[src/rtl/vga_sync_recover.sv]
// rtl/vga_sync_recover.sv - VGA hsync/vsync receiver: timing checks, lock FSM, hpos/vpos/display_en regeneration
module vga_sync_recover #(
  parameter int HVisible   = 640,
  parameter int HSyncBegin = 656,
  parameter int HSyncWidth = 96,
  parameter int HTotal     = 799,
  parameter int VVisible   = 480,
  parameter int VSyncBegin = 490,
  parameter int VTotal     = 524,
  parameter int LockFrames = 2
) (
  input  logic       clk,
  input  logic       reset,
  input  logic       hsync_in,
  input  logic       vsync_in,
  output logic [9:0] hpos,
  output logic [9:0] vpos,
  output logic       locked,
  output logic       display_en,
  output logic       err_pulse,
  output logic [1:0] err_code
);

  localparam int GW = (LockFrames > 2) ? $clog2(LockFrames) : 1;

  localparam logic [9:0]    H_VIS     = 10'(HVisible);
  localparam logic [9:0]    H_SB      = 10'(HSyncBegin);
  localparam logic [9:0]    H_TOT     = 10'(HTotal);
  localparam logic [9:0]    V_VIS     = 10'(VVisible);
  localparam logic [9:0]    V_SB      = 10'(VSyncBegin);
  localparam logic [9:0]    V_TOT     = 10'(VTotal);
  localparam logic [10:0]   L_PERIOD  = 11'(HTotal + 1);
  localparam logic [10:0]   L_TIMEOUT = 11'(2 * (HTotal + 1));
  localparam logic [9:0]    F_LINES   = 10'(VTotal + 1);
  localparam logic [8:0]    H_WIDTH   = 9'(HSyncWidth);
  localparam logic [GW-1:0] G_LAST    = GW'(LockFrames - 1);

  typedef enum logic [1:0] {
    ST_SEARCH = 2'd0,
    ST_VERIFY = 2'd1,
    ST_LOCKED = 2'd2
  } state_t;

  state_t        state;
  logic [GW-1:0] gcnt;
  logic          hs_q;
  logic          vs_q;
  logic [10:0]   lcnt;
  logic [7:0]    wcnt;
  logic [9:0]    fcnt;
  logic          hs_armed;
  logic          to_fired;

  logic          hs_rise;
  logic          hs_fall;
  logic          vs_rise;
  logic          timeout_hit;
  logic          err_line;
  logic          err_width;
  logic          err_frame;
  logic          err_any;
  logic [1:0]    err_new;
  logic [9:0]    hpos_n;
  logic [9:0]    vpos_n;
  logic          lock_n;

  always_comb begin
    hs_rise = hsync_in & ~hs_q;
    hs_fall = ~hsync_in & hs_q;
    vs_rise = vsync_in & ~vs_q;
  end

  // The first hsync after (re)entering SEARCH has no valid reference, so its period is not judged.
  always_comb begin
    timeout_hit = (lcnt == L_TIMEOUT) && !to_fired && !hs_rise;
    err_line    = hs_rise && hs_armed && (lcnt != L_PERIOD);
    err_width   = hs_fall && (({1'b0, wcnt} + 9'd1) != H_WIDTH);
    err_frame   = (vs_rise && (state != ST_SEARCH) && (fcnt != F_LINES)) || timeout_hit;
    err_any     = err_line | err_width | err_frame;
    err_new     = 2'd0;
    if (err_frame)      err_new = 2'd3;
    else if (err_width) err_new = 2'd2;
    else if (err_line)  err_new = 2'd1;
  end

  // A vsync load takes precedence over the end-of-line vpos step.
  always_comb begin
    hpos_n = hpos;
    vpos_n = vpos;
    if (hs_rise)             hpos_n = H_SB;
    else if (hpos == H_TOT)  hpos_n = 10'd0;
    else                     hpos_n = hpos + 10'd1;
    if (vs_rise)             vpos_n = V_SB;
    else if (hpos == H_TOT)  vpos_n = (vpos == V_TOT) ? 10'd0 : vpos + 10'd1;
  end

  always_comb begin
    lock_n = 1'b0;
    case (state)
      ST_LOCKED: lock_n = !err_any;
      ST_VERIFY: lock_n = vs_rise && !err_any && (gcnt == G_LAST);
      default:   lock_n = 1'b0;
    endcase
  end

  always_ff @(posedge clk or posedge reset) begin
    if (reset) begin
      hs_q       <= 1'b0;
      vs_q       <= 1'b0;
      hpos       <= 10'd0;
      vpos       <= 10'd0;
      lcnt       <= 11'd0;
      wcnt       <= 8'd0;
      fcnt       <= 10'd0;
      to_fired   <= 1'b0;
      err_pulse  <= 1'b0;
      err_code   <= 2'd0;
      display_en <= 1'b0;
    end else begin
      hs_q <= hsync_in;
      vs_q <= vsync_in;
      hpos <= hpos_n;
      vpos <= vpos_n;

      if (hs_rise)                lcnt <= 11'd1;
      else if (lcnt != 11'h7FF)   lcnt <= lcnt + 11'd1;

      if (!hs_q)                  wcnt <= 8'd0;
      else if (wcnt != 8'hFF)     wcnt <= wcnt + 8'd1;

      if (vs_rise)                fcnt <= hs_rise ? 10'd1 : 10'd0;
      else if (hs_rise && fcnt != 10'h3FF) fcnt <= fcnt + 10'd1;

      // Timeout reports once per stall; any hsync activity re-arms it.
      if (hs_rise || hs_fall)     to_fired <= 1'b0;
      else if (timeout_hit)       to_fired <= 1'b1;

      err_pulse <= err_any;
      if (err_any) err_code <= err_new;

      display_en <= lock_n && (hpos_n < H_VIS) && (vpos_n < V_VIS);
    end
  end

  always_ff @(posedge clk or posedge reset) begin
    if (reset) begin
      state    <= ST_SEARCH;
      gcnt     <= '0;
      locked   <= 1'b0;
      hs_armed <= 1'b0;
    end else begin
      locked <= lock_n;
      if (hs_rise) hs_armed <= 1'b1;
      if (err_any) begin
        state    <= ST_SEARCH;
        gcnt     <= '0;
        hs_armed <= 1'b0;
      end else begin
        case (state)
          ST_SEARCH: begin
            if (vs_rise) begin
              state <= ST_VERIFY;
              gcnt  <= '0;
            end
          end
          ST_VERIFY: begin
            if (vs_rise) begin
              if (lock_n) state <= ST_LOCKED;
              else        gcnt  <= gcnt + GW'(1);
            end
          end
          ST_LOCKED: state <= ST_LOCKED;
          default:   state <= ST_SEARCH;
        endcase
      end
    end
  end

endmodule

[config.mk]
export PLATFORM = asap7
export DESIGN_NAME = vga_sync_recover
export DESIGN_NICKNAME = d
export VERILOG_FILES = /design/src/rtl/vga_sync_recover.sv
export SDC_FILE = /design/constraint.sdc
export NUM_CORES = 1
export LEC_CHECK = 0
export BUFFER_PORTS_ARGS = -buffer_cell BUFx4_ASAP7_75t_R
export CAP_MARGIN = 40
export CORE_ASPECT_RATIO = 1.5
export CORE_MARGIN = 0.75
export CORE_UTILIZATION = 64
export CORNER = TC
export CTS_CLUSTER_DIAMETER = 30
export DETAILED_ROUTE_END_ITERATION = 8
export GPL_TIMING_DRIVEN = 0
export PLACE_DENSITY = 0.95
export SYNTH_ARGS = -nofsm -noshare
export SYNTH_HDL_FRONTEND = slang
export SYNTH_SLANG_ARGS = --single-unit
export TNS_END_PERCENT = 20
[constraint.sdc]
# times in ps, capacitances in fF
create_clock -name clk -period 650 [get_ports clk]
set_input_delay 130 -clock clk [delete_from_list [all_inputs] [get_ports clk]]
set_output_delay 130 -clock clk [all_outputs]
set_load 0.5 [all_outputs]
==> reports/results.tsv, run 1 <==
stage	metric	value	unit
routing	routed wl M4	58	microns
critical_path	CP endpoint	display_en$_DFF_PP0_	
finish	share of layout cells above drive strength 1	23.98	%
cts	CTS Hold Bufs	0	
sta	setup TNS	0	ps
cts	H-tree depth	3	
power_and_ir_drop	Leakage	41.63	nW
routing	Initial DRC Count	69	
routing	Vias per Instance	6.497	
critical_path	worst flop-to-flop path endpoint	display_en$_DFF_PP0_	
cts	clk buf depth	2	
sta	clk_skew	5.731	ps
floorplanning	die footprint	100.5	sq um
cts	CTS sink cnt	61	
cts	CTS buffer count	9	
logic_synthesis	synth cell count leaders	61 x DFFASRHQNx1, 46 x INVx1, 27 x OR3x1, 20 x AND3x1, 19 x NAND2x1	
critical_path	WP data required	694	ps
critical_path	Arr. time, crit path	403	ps
logic_synthesis	Seq/Total Area, Yosys	50.02	%
place	placer congestion estimate	0.5694	
logic_synthesis	Mean Syn Cell Area	0.1482	sq um
cts	setup bufs post-CTS	0	
routing	M2 wire length	253	microns
routing	drt first pass iters	4	
global_routing	first-pass GRT wire length	1333	microns
global_routing	GRT Total Usage	10.75	%
critical_path	Worst R2R Path Depth	8	
cts	Worst-path clk slew	30	ps
power_and_ir_drop	Int Pwr	0.0001474	W
floorplanning	# IOs	29	
floorplanning	Die Height	11.91	microns
sta	Fmax	2784	MHz
place	detailed placer's ending HPWL	616.7	microns
place	DP Worst Slack	294.8	ps
critical_path	startpoint types	flop	
global_routing	number of global-route vias before repair	3039	
global_routing	largest net degree at the start of global routing	25	
logic_synthesis	synthesized area	46.23	sq um
logic_synthesis	top post-synthesis cells by area	DFFASRHQNx1 50%, OR3x1 5.1%, INVx1 4.4%	
cts	Post-CTS Resized	0	
logic_synthesis	post-synthesis cell type count	33	
critical_path	CP Launch Point	hpos[1]$_DFF_PP0_	
floorplanning	initial core utilization	65.19	%
finish	# fillers	312	
status	status	complete, no violations	
cts	Clock Latency Late Sink	62	ps
place	Buffers on Ports	28	
finish	final net count	417	
critical_path	FF-to-FF setup slack	291	ps
floorplanning	num rows	38	
sta	Hold Slack	60.30	ps
min_path	worst hold path class	reg -> reg	
sta	Setup violations, final	0	
power_and_ir_drop	P_sw	0.00006551	W
sta	minimum clock period	359.2	ps
power_and_ir_drop	pwr dens	3808	nW/um^2
place	Placed Cells	478	
floorplanning	DIE WIDTH	8.439	microns
routing	via count	3203	
finish	Syn-to-layout area delta	20.97	%
cts	root buffer cell	BUFx2	
critical_path	FF-to-FF Start	hpos[1]$_DFF_PP0_	
logic_synthesis	prevailing post-synth register cell	DFFASRHQNx1	
sta	Slew @ Worst Pin	86.19	ps
power_and_ir_drop	switching part of the total	30.76	%
logic_synthesis	Cells after Synth	312	
floorplanning	core area	70.92	sq um
logic_synthesis	yosys warns	1	
logic_synthesis	fraction of registers with async set/reset	100.0	%
sta	Final Hold Vio Count	0	
logic_synthesis	Synth top area share	50.02	%
cts	CTS tree	built	
power_and_ir_drop	Peak VDD IR	1365	uV
logic_synthesis	top-count cell post-synth	DFFASRHQNx1	
routing	antenna viol nets, final	0	
routing	drt drc	0	
routing	DR WL/cell	1.633	microns
finish	n_diodes	0	
sta	max_slew headroom	73.07	%
critical_path	crit path max fanout	7	
routing	wire length on M3	467	microns
job	MaxCap Viol Count	0	
sta	Final Cycle Share	55.25	%
sta	RSZ-0062 raised after global routing	false	
routing	final wirelength	805	microns
logic_synthesis	Yosys top cell by area	DFFASRHQNx1	
critical_path	Crit. End Element	flop	
sta	max-slew violation count	0	
power_and_ir_drop	Logic pwr share	20.0	%
sta	Setup WS post-layout	290.8	ps
logic_synthesis	Yosys reg bits	61	
finish	Non-Filler Instances	493	
power_and_ir_drop	clock share of power	34.1	%
global_routing	total gr overflow	0	
critical_path	WS Path Type	reg -> reg	
power_and_ir_drop	Flop pwr share	45.9	%
## per-stage QoR
stage	total power (W)	util, %	instance area, sq um
2_1_floorplan	0.0001304	-	48.86
3_3_place_gp	0.0001406	76.05	53.93
3_5_place_dp	0.0001425	76.81	54.47
4_1_cts	0.0002133	78.87	55.93
5_1_grt	0.0002207	78.87	55.93
6_report	0.0002130	78.87	55.93
## cells in the final DEF (no fill, tap or decap)
| cell | n |
|---|---|
| OA21x2 | 5 |
| AND3x1 | 20 |
| OR3x1 | 27 |
| XOR2x2 | 8 |
| OAI21x1 | 11 |
| AOI211x1 | 2 |
| OR4x1 | 12 |
| AO32x1 | 2 |
| AO21x2 | 1 |
| BUFx10 | 2 |
| AND3x4 | 1 |
| XNOR2x2 | 4 |
| TIEHIx1 | 61 |
| AO221x1 | 2 |
| BUFx2 | 18 |
| NAND2x1 | 19 |
| NOR2x1 | 16 |
| AND5x1 | 3 |
| NOR3x1 | 1 |
| DFFASRHQNx1 | 61 |
| AO211x2 | 1 |
| OA211x2 | 8 |
| AND5x2 | 1 |
| AO21x1 | 14 |
| AND2x2 | 11 |
| BUFx8 | 1 |
| INVx2 | 1 |
| BUFx6f | 1 |
| AO22x1 | 1 |
| INVx1 | 45 |
| XNOR2x1 | 1 |
| BUFx4 | 28 |
| OR5x1 | 6 |
| BUFx12f | 2 |
| AOI21x1 | 5 |
| OR2x2 | 5 |
| AND4x1 | 8 |
| BUFx3 | 2 |
## routing by layer
| metal | vias up | global-route usage (%) | part of all wire, % |
|---|---|---|---|
| M7 | - | 0 | 0 |
| M6 | 0 | 0 | 0 |
| M5 | 0 | 3.638 | 3.4 |
| M4 | 33 | 2.942 | 7.2 |
| M3 | 180 | 24.77 | 58 |
| M2 | 1777 | 20.92 | 31 |
| M1 | 1213 | - | - |
## registers in the layout (all words and copies together) (netlist names)
signal      count
hpos           10
locked          1
gcnt            1
wcnt            8
fcnt           10
hs_armed        1
err_code        2
lcnt           11
to_fired        1
hs_q            1
vpos           10
vs_q            1
display_en      1
state           2
err_pulse       1
## power groups by stage
stage	combinational [W]	clock (W)	sequential, W
after floorplan	0.0000317	0	0.0000988
after global placement	0.0000405	0	0.000100
after detailed placement	0.0000423	0	0.000100
after CTS	0.0000426	0.0000732	0.0000975
after global routing	0.0000447	0.0000775	0.0000985
final	0.0000427	0.0000726	0.0000977
## cells by family (layout without fill, tap and decap cells)
logic type             count (synthesis)  count (layout)  synth area share [%]
AND/OR/NAND/NOR                      130             130                 26.65
XOR/XNOR                              13              13                 4.541
other                                  1              61               0.09461
flip-flops                            61              61                 50.02
AO/OA/AOI/OAI                         52              52                 12.71
buffers and inverters                 55             100                 5.992
## critical path, cell delays in order (launching register included)
cell,delay [ps]
DFFASRHQNx1,77
OR5x1,52
BUFx3,27
OR4x1,52
OR3x1,33
AO32x1,32
BUFx6f,19
OAI21x1,7
AND5x2,41
## cell type report
type	instances	area, sq um	area share, %
Buffer	9	0.7582	1.356
Clock buffer	15	1.458	2.607
Inverter	46	2.027	3.624
Multi-Input combinational cell	195	20.30	36.29
Sequential cell	61	23.12	41.35
Tap cell	76	2.216	3.962
Tie cell	61	2.668	4.771
Timing Repair Buffer	30	3.383	6.048
## worst min path at each step
stage | startpoint | endpoint | cells past startpoint
after floorplan | hs_armed$_DFFE_PP0P_ | hs_armed$_DFFE_PP0P_ | 1
after global placement | hs_armed$_DFFE_PP0P_ | hs_armed$_DFFE_PP0P_ | 1
after detailed placement | hs_armed$_DFFE_PP0P_ | hs_armed$_DFFE_PP0P_ | 1
after CTS | hs_armed$_DFFE_PP0P_ | hs_armed$_DFFE_PP0P_ | 1
after global routing | hs_armed$_DFFE_PP0P_ | hs_armed$_DFFE_PP0P_ | 1
final | hs_armed$_DFFE_PP0P_ | hs_armed$_DFFE_PP0P_ | 1
No activity file was read; power rests on OpenSTA's default activity.
==> inputs of run 2 (changes only) <==
- CORE_UTILIZATION: 64 -> 54
- PLACE_DENSITY: 0.95 -> 0.89
- clock period: 650 -> 330 ps (I/O delays scaled with it)
==> reports/results.tsv, run 2 (synthesis gave the netlist of run 1 again) <==
stage	metric	value	unit	change
status	status	complete, no violations		unchanged
sta	Final Cycle Share	99.97	%	was 55.25%
power_and_ir_drop	Pwr Total	0.0004616	W	was 0.0002130 W
cts	clk buf depth	2		unchanged
finish	Biggest register	lcnt		unchanged
sta	Hold Slack	12.73	ps	was 60.30 ps
sta	Fmax	3031	MHz	was 2784 MHz
sta	Slew @ Worst Pin	95.74	ps	was 86.19 ps
floorplanning	# IOs	29		unchanged
place	Buffers on Ports	28		unchanged
routing	M2 wire length	263	microns	was 253 microns
critical_path	FF-to-FF Start	hpos[3]$_DFF_PP0_		was hpos[1]$_DFF_PP0_
global_routing	total gr overflow	0		unchanged
cts	H-tree depth	3		unchanged
global_routing	first-pass GRT wire length	1383	microns	was 1333 microns
finish	final net count	426		was 417
min_path	worst hold path class	in -> reg		was reg -> reg
place	Placed Cells	484		was 478
place	detailed placer's ending HPWL	598.9	microns	was 616.7 microns
min_path	min-delay src	vsync_in		was hs_armed$_DFFE_PP0P_
routing	routed wl M4	74	microns	was 58 microns
critical_path	WP data required	373	ps	was 694 ps
global_routing	GRT Total Usage	9.407	%	was 10.75%
sta	Setup violations, final	0		unchanged
sta	minimum clock period	329.9	ps	was 359.2 ps
critical_path	worst flop-to-flop path endpoint	display_en$_DFF_PP0_		unchanged
cts	Clock Latency Late Sink	62	ps	about the same
cts	Worst-path clk slew	22	ps	was 30 ps
routing	final wirelength	818	microns	was 805 microns
floorplanning	die footprint	116.2	sq um	was 100.5 sq um
finish	Non-Filler Instances	509		was 493
sta	setup TNS	0	ps	unchanged
finish	max FFs per register	11		unchanged
min_path	WHS Endpoint	vs_q$_DFF_PP0_		was hs_armed$_DFFE_PP0P_
critical_path	CP max-delay cell	OR5x1		was DFFASRHQNx1
sta	Final Hold Vio Count	0		unchanged
critical_path	crit-path cells	OR5x1 > OR5x1 > OR2x2 > XNOR2x2 > NAND2x1 > AND5x2		was OR5x1 > BUFx3 > OR4x1 > OR3x1 > AO32x1 > BUFx6f > OAI21x1 > AND5x2
place	placer congestion estimate	0.5552		was 0.5694
floorplanning	initial core utilization	55.64	%	was 65.19%
finish	n_diodes	0		unchanged
critical_path	WS Path Type	reg -> reg		unchanged
cts	CTS tree	built		unchanged
critical_path	Worst R2R Path Depth	6		was 8
finish	most frequent cells in the layout	61 x DFFASRHQNx1, 61 x TIEHIx1, 45 x INVx1, 37 x BUFx4, 27 x OR3x1		was 61 x DFFASRHQNx1, 61 x TIEHIx1, 45 x INVx1, 28 x BUFx4, 27 x OR3x1
routing	Initial DRC Count	44		was 69
cts	root buffer cell	BUFx4		was BUFx2
power_and_ir_drop	Leakage	44.14	nW	was 41.63 nW
finish	cell area after layout	57.45	sq um	was 55.93 sq um
floorplanning	num rows	41		was 38
routing	drt first pass iters	4		unchanged
sta	max-slew violation count	0		unchanged
routing	via count	3336		was 3,203
critical_path	CP bufs+invs	0		was 2
critical_path	CP peak stage delay	66	ps	was 77 ps
floorplanning	core area	83.09	sq um	was 70.92 sq um
global_routing	largest net degree at the start of global routing	24		was 25
critical_path	crit path max fanout	4		was 7
cts	CTS sink cnt	61		unchanged
routing	DR WL/cell	1.607	microns	was 1.633 microns
sta	max_slew headroom	70.08	%	was 73.07%
routing	drt drc	0		unchanged
sta	clk_skew	4.495	ps	was 5.731 ps
critical_path	Critical Path Most Common Cell	OR5x1		
routing	antenna viol nets, final	0		unchanged
routing	Vias per Instance	6.554		was 6.497
job	MaxCap Viol Count	0		unchanged
sta	RSZ-0062 raised after global routing	true		was false
critical_path	FF-to-FF setup slack	0.09	ps	was 291 ps
min_path	WHS Path Cells	1		unchanged
critical_path	cell family with the largest share of critical-path delay	simple AND/OR/NAND/NOR gates		unchanged
global_routing	number of global-route vias before repair	3084		was 3,039
cts	CTS buffer count	9		unchanged
critical_path	startpoint types	flop		unchanged
power_and_ir_drop	pwr dens	8036	nW/um^2	was 3808 nW/um^2
floorplanning	Die Height	12.83	microns	was 11.91 microns
routing	wire length on M3	452	microns	was 467 microns
finish	share of layout cells above drive strength 1	26.23	%	was 23.98%
critical_path	Arr. time, crit path	373	ps	was 403 ps
power_and_ir_drop	Peak VDD IR	3112	uV	was 1365 uV
critical_path	Crit. End Element	flop		unchanged
floorplanning	DIE WIDTH	9.054	microns	was 8.439 microns
finish	Syn-to-layout area delta	24.25	%	was 20.97%
place	Placed Area	54.65	sq um	was 54.47 sq um
==> run 2: worst max path at each step <==
stage                 startpoint              endpoint  slack [ps]  depth (start not counted)
2_1_floorplan  hpos[0]$_DFF_PP0_  display_en$_DFF_PP0_          -3                          8
3_3_place_gp   hpos[0]$_DFF_PP0_  display_en$_DFF_PP0_         -17                          8
3_5_place_dp   hpos[0]$_DFF_PP0_  display_en$_DFF_PP0_         -19                          8
4_1_cts        hpos[2]$_DFF_PP0_  display_en$_DFF_PP0_          -5                          8
5_1_grt        hpos[3]$_DFF_PP0_  display_en$_DFF_PP0_          -7                          6
6_report       hpos[3]$_DFF_PP0_  display_en$_DFF_PP0_        0.09                          6
==> run 2: cell type report <==
| type | instances | area, sq um |
|---|---|---|
| Timing Repair Buffer | 40 | 4.257 |
| Clock inverter | 2 | 0.1604 |
| Buffer | 8 | 0.7290 |
| Inverter | 46 | 2.027 |
| Clock buffer | 14 | 1.720 |
| Tie cell | 61 | 2.668 |
| Multi-Input combinational cell | 195 | 20.37 |
| Fill cell | 391 | 25.65 |
| Sequential cell | 61 | 23.12 |
| Tap cell | 82 | 2.391 |
==> run 2: metrics by stage <==
step                util, %  setup WS [ps]
floorplan                 -         -3.247
global placement      65.12         -16.61
detailed placement    65.77         -18.53
CTS                   68.84         -5.049
global route          69.13         -6.517
finish                69.13        0.08588
==> run 2: what timing repair did <==
| item | 4_1_cts | 5_1_grt |
|---|---|---|
| gates cloned | 0 | 0 |
| hold buffers | 0 | 0 |
| endpoints found under the setup margin | 4 | 3 |
| pin swaps | 1 | 9 |
| gates resized for setup | 1 | 2 |
| setup buffers | 7 | 3 |
==> run 2: per-layer routing <==
metal	GRT usage (%)	part of all wire, %	up-vias
M1	-	-	1232
M2	19.74	32	1857
M3	20.12	55	208
M4	2.388	9.0	39
M5	3.731	3.3	0
M6	0	0	0
M7	0	0	-
==> run 2: report_power, final <==
group,leakage (nW),switching [W],internal [W],total (W)
Combinational,32.1,0.0000414,0.0000530,0.0000944
Sequential,9.74,0.0000176,0.000173,0.000190
Clock,2.34,0.0000797,0.0000971,0.000177
Total,44.1,0.000139,0.000323,0.000462
==> inputs of run 3 (changes only) <==
- CTS_CLUSTER_SIZE: default -> 10
- RECOVER_POWER: default -> 100
==> reports/results.tsv, run 3 (synthesis gave the netlist of run 1 again) <==
stage	metric	value	unit	change
critical_path	crit-path cells	OR5x1 > OR5x1 > OR2x2 > XNOR2x2 > NAND2x1 > AND5x2		unchanged
routing	Initial DRC Count	44		unchanged
place	detailed placer's ending HPWL	598.9	microns	unchanged
routing	via count	3338		was 3,336
critical_path	WP data required	373	ps	about the same
finish	final net count	426		unchanged
power_and_ir_drop	switching part of the total	30.09	%	was 30.04%
sta	Setup WS post-layout	-0.009437	ps	was 0.08588 ps
critical_path	WS Path Type	reg -> reg		unchanged
sta	clk_skew	4.495	ps	unchanged
sta	Final Hold Vio Count	0		unchanged
cts	CTS buffer count	9		unchanged
finish	n_diodes	0		unchanged
sta	minimum clock period	330.0	ps	was 329.9 ps
power_and_ir_drop	Leakage	43.39	nW	was 44.14 nW
status	status	finished with violations		was complete, no violations
status	failing checks	negative setup slack		
global_routing	GRT Total Usage	9.407	%	unchanged
floorplanning	Die Height	12.83	microns	unchanged
routing	drt drc	0		unchanged
floorplanning	num rows	41		unchanged
cts	Clock Latency Late Sink	62	ps	about the same
global_routing	first-pass GRT wire length	1383	microns	unchanged
job	MaxCap Viol Count	0		unchanged
critical_path	Critical Path Most Common Cell	OR5x1		unchanged
finish	Non-Filler Instances	509		unchanged
floorplanning	DIE WIDTH	9.054	microns	unchanged
floorplanning	die footprint	116.2	sq um	unchanged
critical_path	CP peak stage delay	66	ps	about the same
cts	CTS sink cnt	61		unchanged
critical_path	startpoint types	flop		unchanged
sta	Setup violations, final	1		was 0
place	Placed Area	54.65	sq um	unchanged
global_routing	total gr overflow	0		unchanged
critical_path	cell family with the largest share of critical-path delay	simple AND/OR/NAND/NOR gates		unchanged
critical_path	Arr. time, crit path	373	ps	about the same
cts	CTS tree	built		unchanged
power_and_ir_drop	clock share of power	38.5	%	was 38.3%
finish	share of layout cells above drive strength 1	26.00	%	was 26.23%
place	Placed Cells	484		unchanged
cts	root buffer cell	BUFx4		unchanged
global_routing	number of global-route vias before repair	3084		unchanged
critical_path	CP bufs+invs	0		unchanged
cts	CTS Hold Bufs	0		unchanged
routing	drt first pass iters	4		unchanged
floorplanning	# IOs	29		unchanged
sta	RSZ-0062 raised after global routing	true		unchanged
finish	# fillers	399		was 391
critical_path	Crit. End Element	flop		unchanged
routing	final wirelength	818	microns	unchanged
sta	Slew @ Worst Pin	151.2	ps	was 95.74 ps
power_and_ir_drop	Logic pwr share	20.1	%	was 20.5%
routing	antenna viol nets, final	0		unchanged
sta	max_slew headroom	52.75	%	was 70.08%
sta	max-slew violation count	0		unchanged
cts	clk buf depth	2		unchanged
floorplanning	initial core utilization	55.64	%	unchanged
power_and_ir_drop	Int Pwr	0.0003214	W	was 0.0003229 W
finish	cell area after layout	57.04	sq um	was 57.45 sq um
routing	Vias per Instance	6.558		was 6.554
finish	Syn-to-layout area delta	23.37	%	was 24.25%
place	Buffers on Ports	28		unchanged
sta	Fmax	3030	MHz	was 3031 MHz
place	placer congestion estimate	0.5552		unchanged
sta	Final Cycle Share	100.0	%	was 99.97%
power_and_ir_drop	Peak VDD IR	3101	uV	was 3112 uV
routing	DR WL/cell	1.607	microns	unchanged
critical_path	CP max-delay cell	OR5x1		unchanged
power_and_ir_drop	P_sw	0.0001383	W	was 0.0001387 W
finish	max FFs per register	11		unchanged
finish	Biggest register	lcnt		unchanged
cts	Worst-path clk slew	22	ps	about the same
power_and_ir_drop	Pwr Total	0.0004598	W	was 0.0004616 W
power_and_ir_drop	pwr dens	8061	nW/um^2	was 8036 nW/um^2
power_and_ir_drop	Flop pwr share	41.4	%	was 41.2%
min_path	worst hold path class	in -> reg		unchanged
floorplanning	core area	83.09	sq um	unchanged
cts	H-tree depth	3		unchanged
global_routing	largest net degree at the start of global routing	24		unchanged
place	DP Worst Slack	-18.53	ps	unchanged
critical_path	crit path max fanout	4		unchanged
finish	most frequent cells in the layout	61 x DFFASRHQNx1, 61 x TIEHIx1, 46 x INVx1, 37 x BUFx4, 27 x OR3x1		was 61 x DFFASRHQNx1, 61 x TIEHIx1, 45 x INVx1, 37 x BUFx4, 27 x OR3x1
run 3: cell types whose count changed in the layout (fill, tap and decap cells not counted):
cell	change
BUFx12f	-2
INVx1	+1
BUFx3	-1
BUFx2	+3
INVx2	-1
run 3: area by class of cell:
cell class                 count  area [sq um]  share of cell area (%)
tap                           82         2.391                   4.192
timing repair buffer          40         3.864                   6.774
clock inverter                 2        0.1604                  0.2812
buffer                         8        0.7290                   1.278
sequential                    61         23.12                   40.54
tie                           61         2.668                   4.678
multi-input combinational    195         20.37                   35.71
clock buffer                  14         1.720                   3.016
inverter                      46         2.012                   3.528
run 3: power groups by stage:
stage / Combinational, W / Clock, W / Sequential (W)
6_report: 0.0000926 / 0.000177 / 0.000190
4_1_cts: 0.0000943 / 0.000177 / 0.000190
2_1_floorplan: 0.0000623 / 0 / 0.000195
3_3_place_gp: 0.0000798 / 0 / 0.000197
3_5_place_dp: 0.0000834 / 0 / 0.000198
5_1_grt: 0.0000970 / 0.000185 / 0.000192
run 3: layer usage:
layer	up-vias	wire length (microns)	global-route usage, %
M7	-	0	0
M6	0	0	0
M5	0	27	3.731
M4	39	74	2.388
M3	208	452	20.12
M2	1859	263	19.74
M1	1232	-	-
run 3: metrics by stage:
step | setup TNS (ps) | hold WS (ps) | util [%]
after floorplan | -3.247 | 55.62 | -
final | -0.009437 | 12.73 | 68.64
after detailed placement | -43.72 | 61.84 | 65.77
after global placement | -31.31 | 60.29 | 65.12
after global routing | -9.785 | 8.868 | 68.64
after CTS | -5.049 | 11.40 | 68.84
run 3: repair_timing:
action	in CTS	in global routing
setup buffers	7	3
pin swaps	1	9
setup endpoints to repair	4	3
gates resized for setup	1	2
run 3: final timing paths:
check / start / endpoint / slack (ps) / cells after the start
worst min-delay path: vsync_in / vs_q$_DFF_PP0_ / 13 / 1
max in group asynchronous: reset / fcnt[5]$_DFFE_PP0P_ / 170 / 3
worst min register to register: hs_armed$_DFFE_PP0P_ / hs_armed$_DFFE_PP0P_ / 61 / 1
min in group asynchronous: reset / lcnt[3]$_DFFE_PP0P_ / 42 / 2
worst max-delay path: hpos[3]$_DFF_PP0_ / display_en$_DFF_PP0_ / -0.009 / 6
worst max register to register: hpos[3]$_DFF_PP0_ / display_en$_DFF_PP0_ / -0.009 / 6
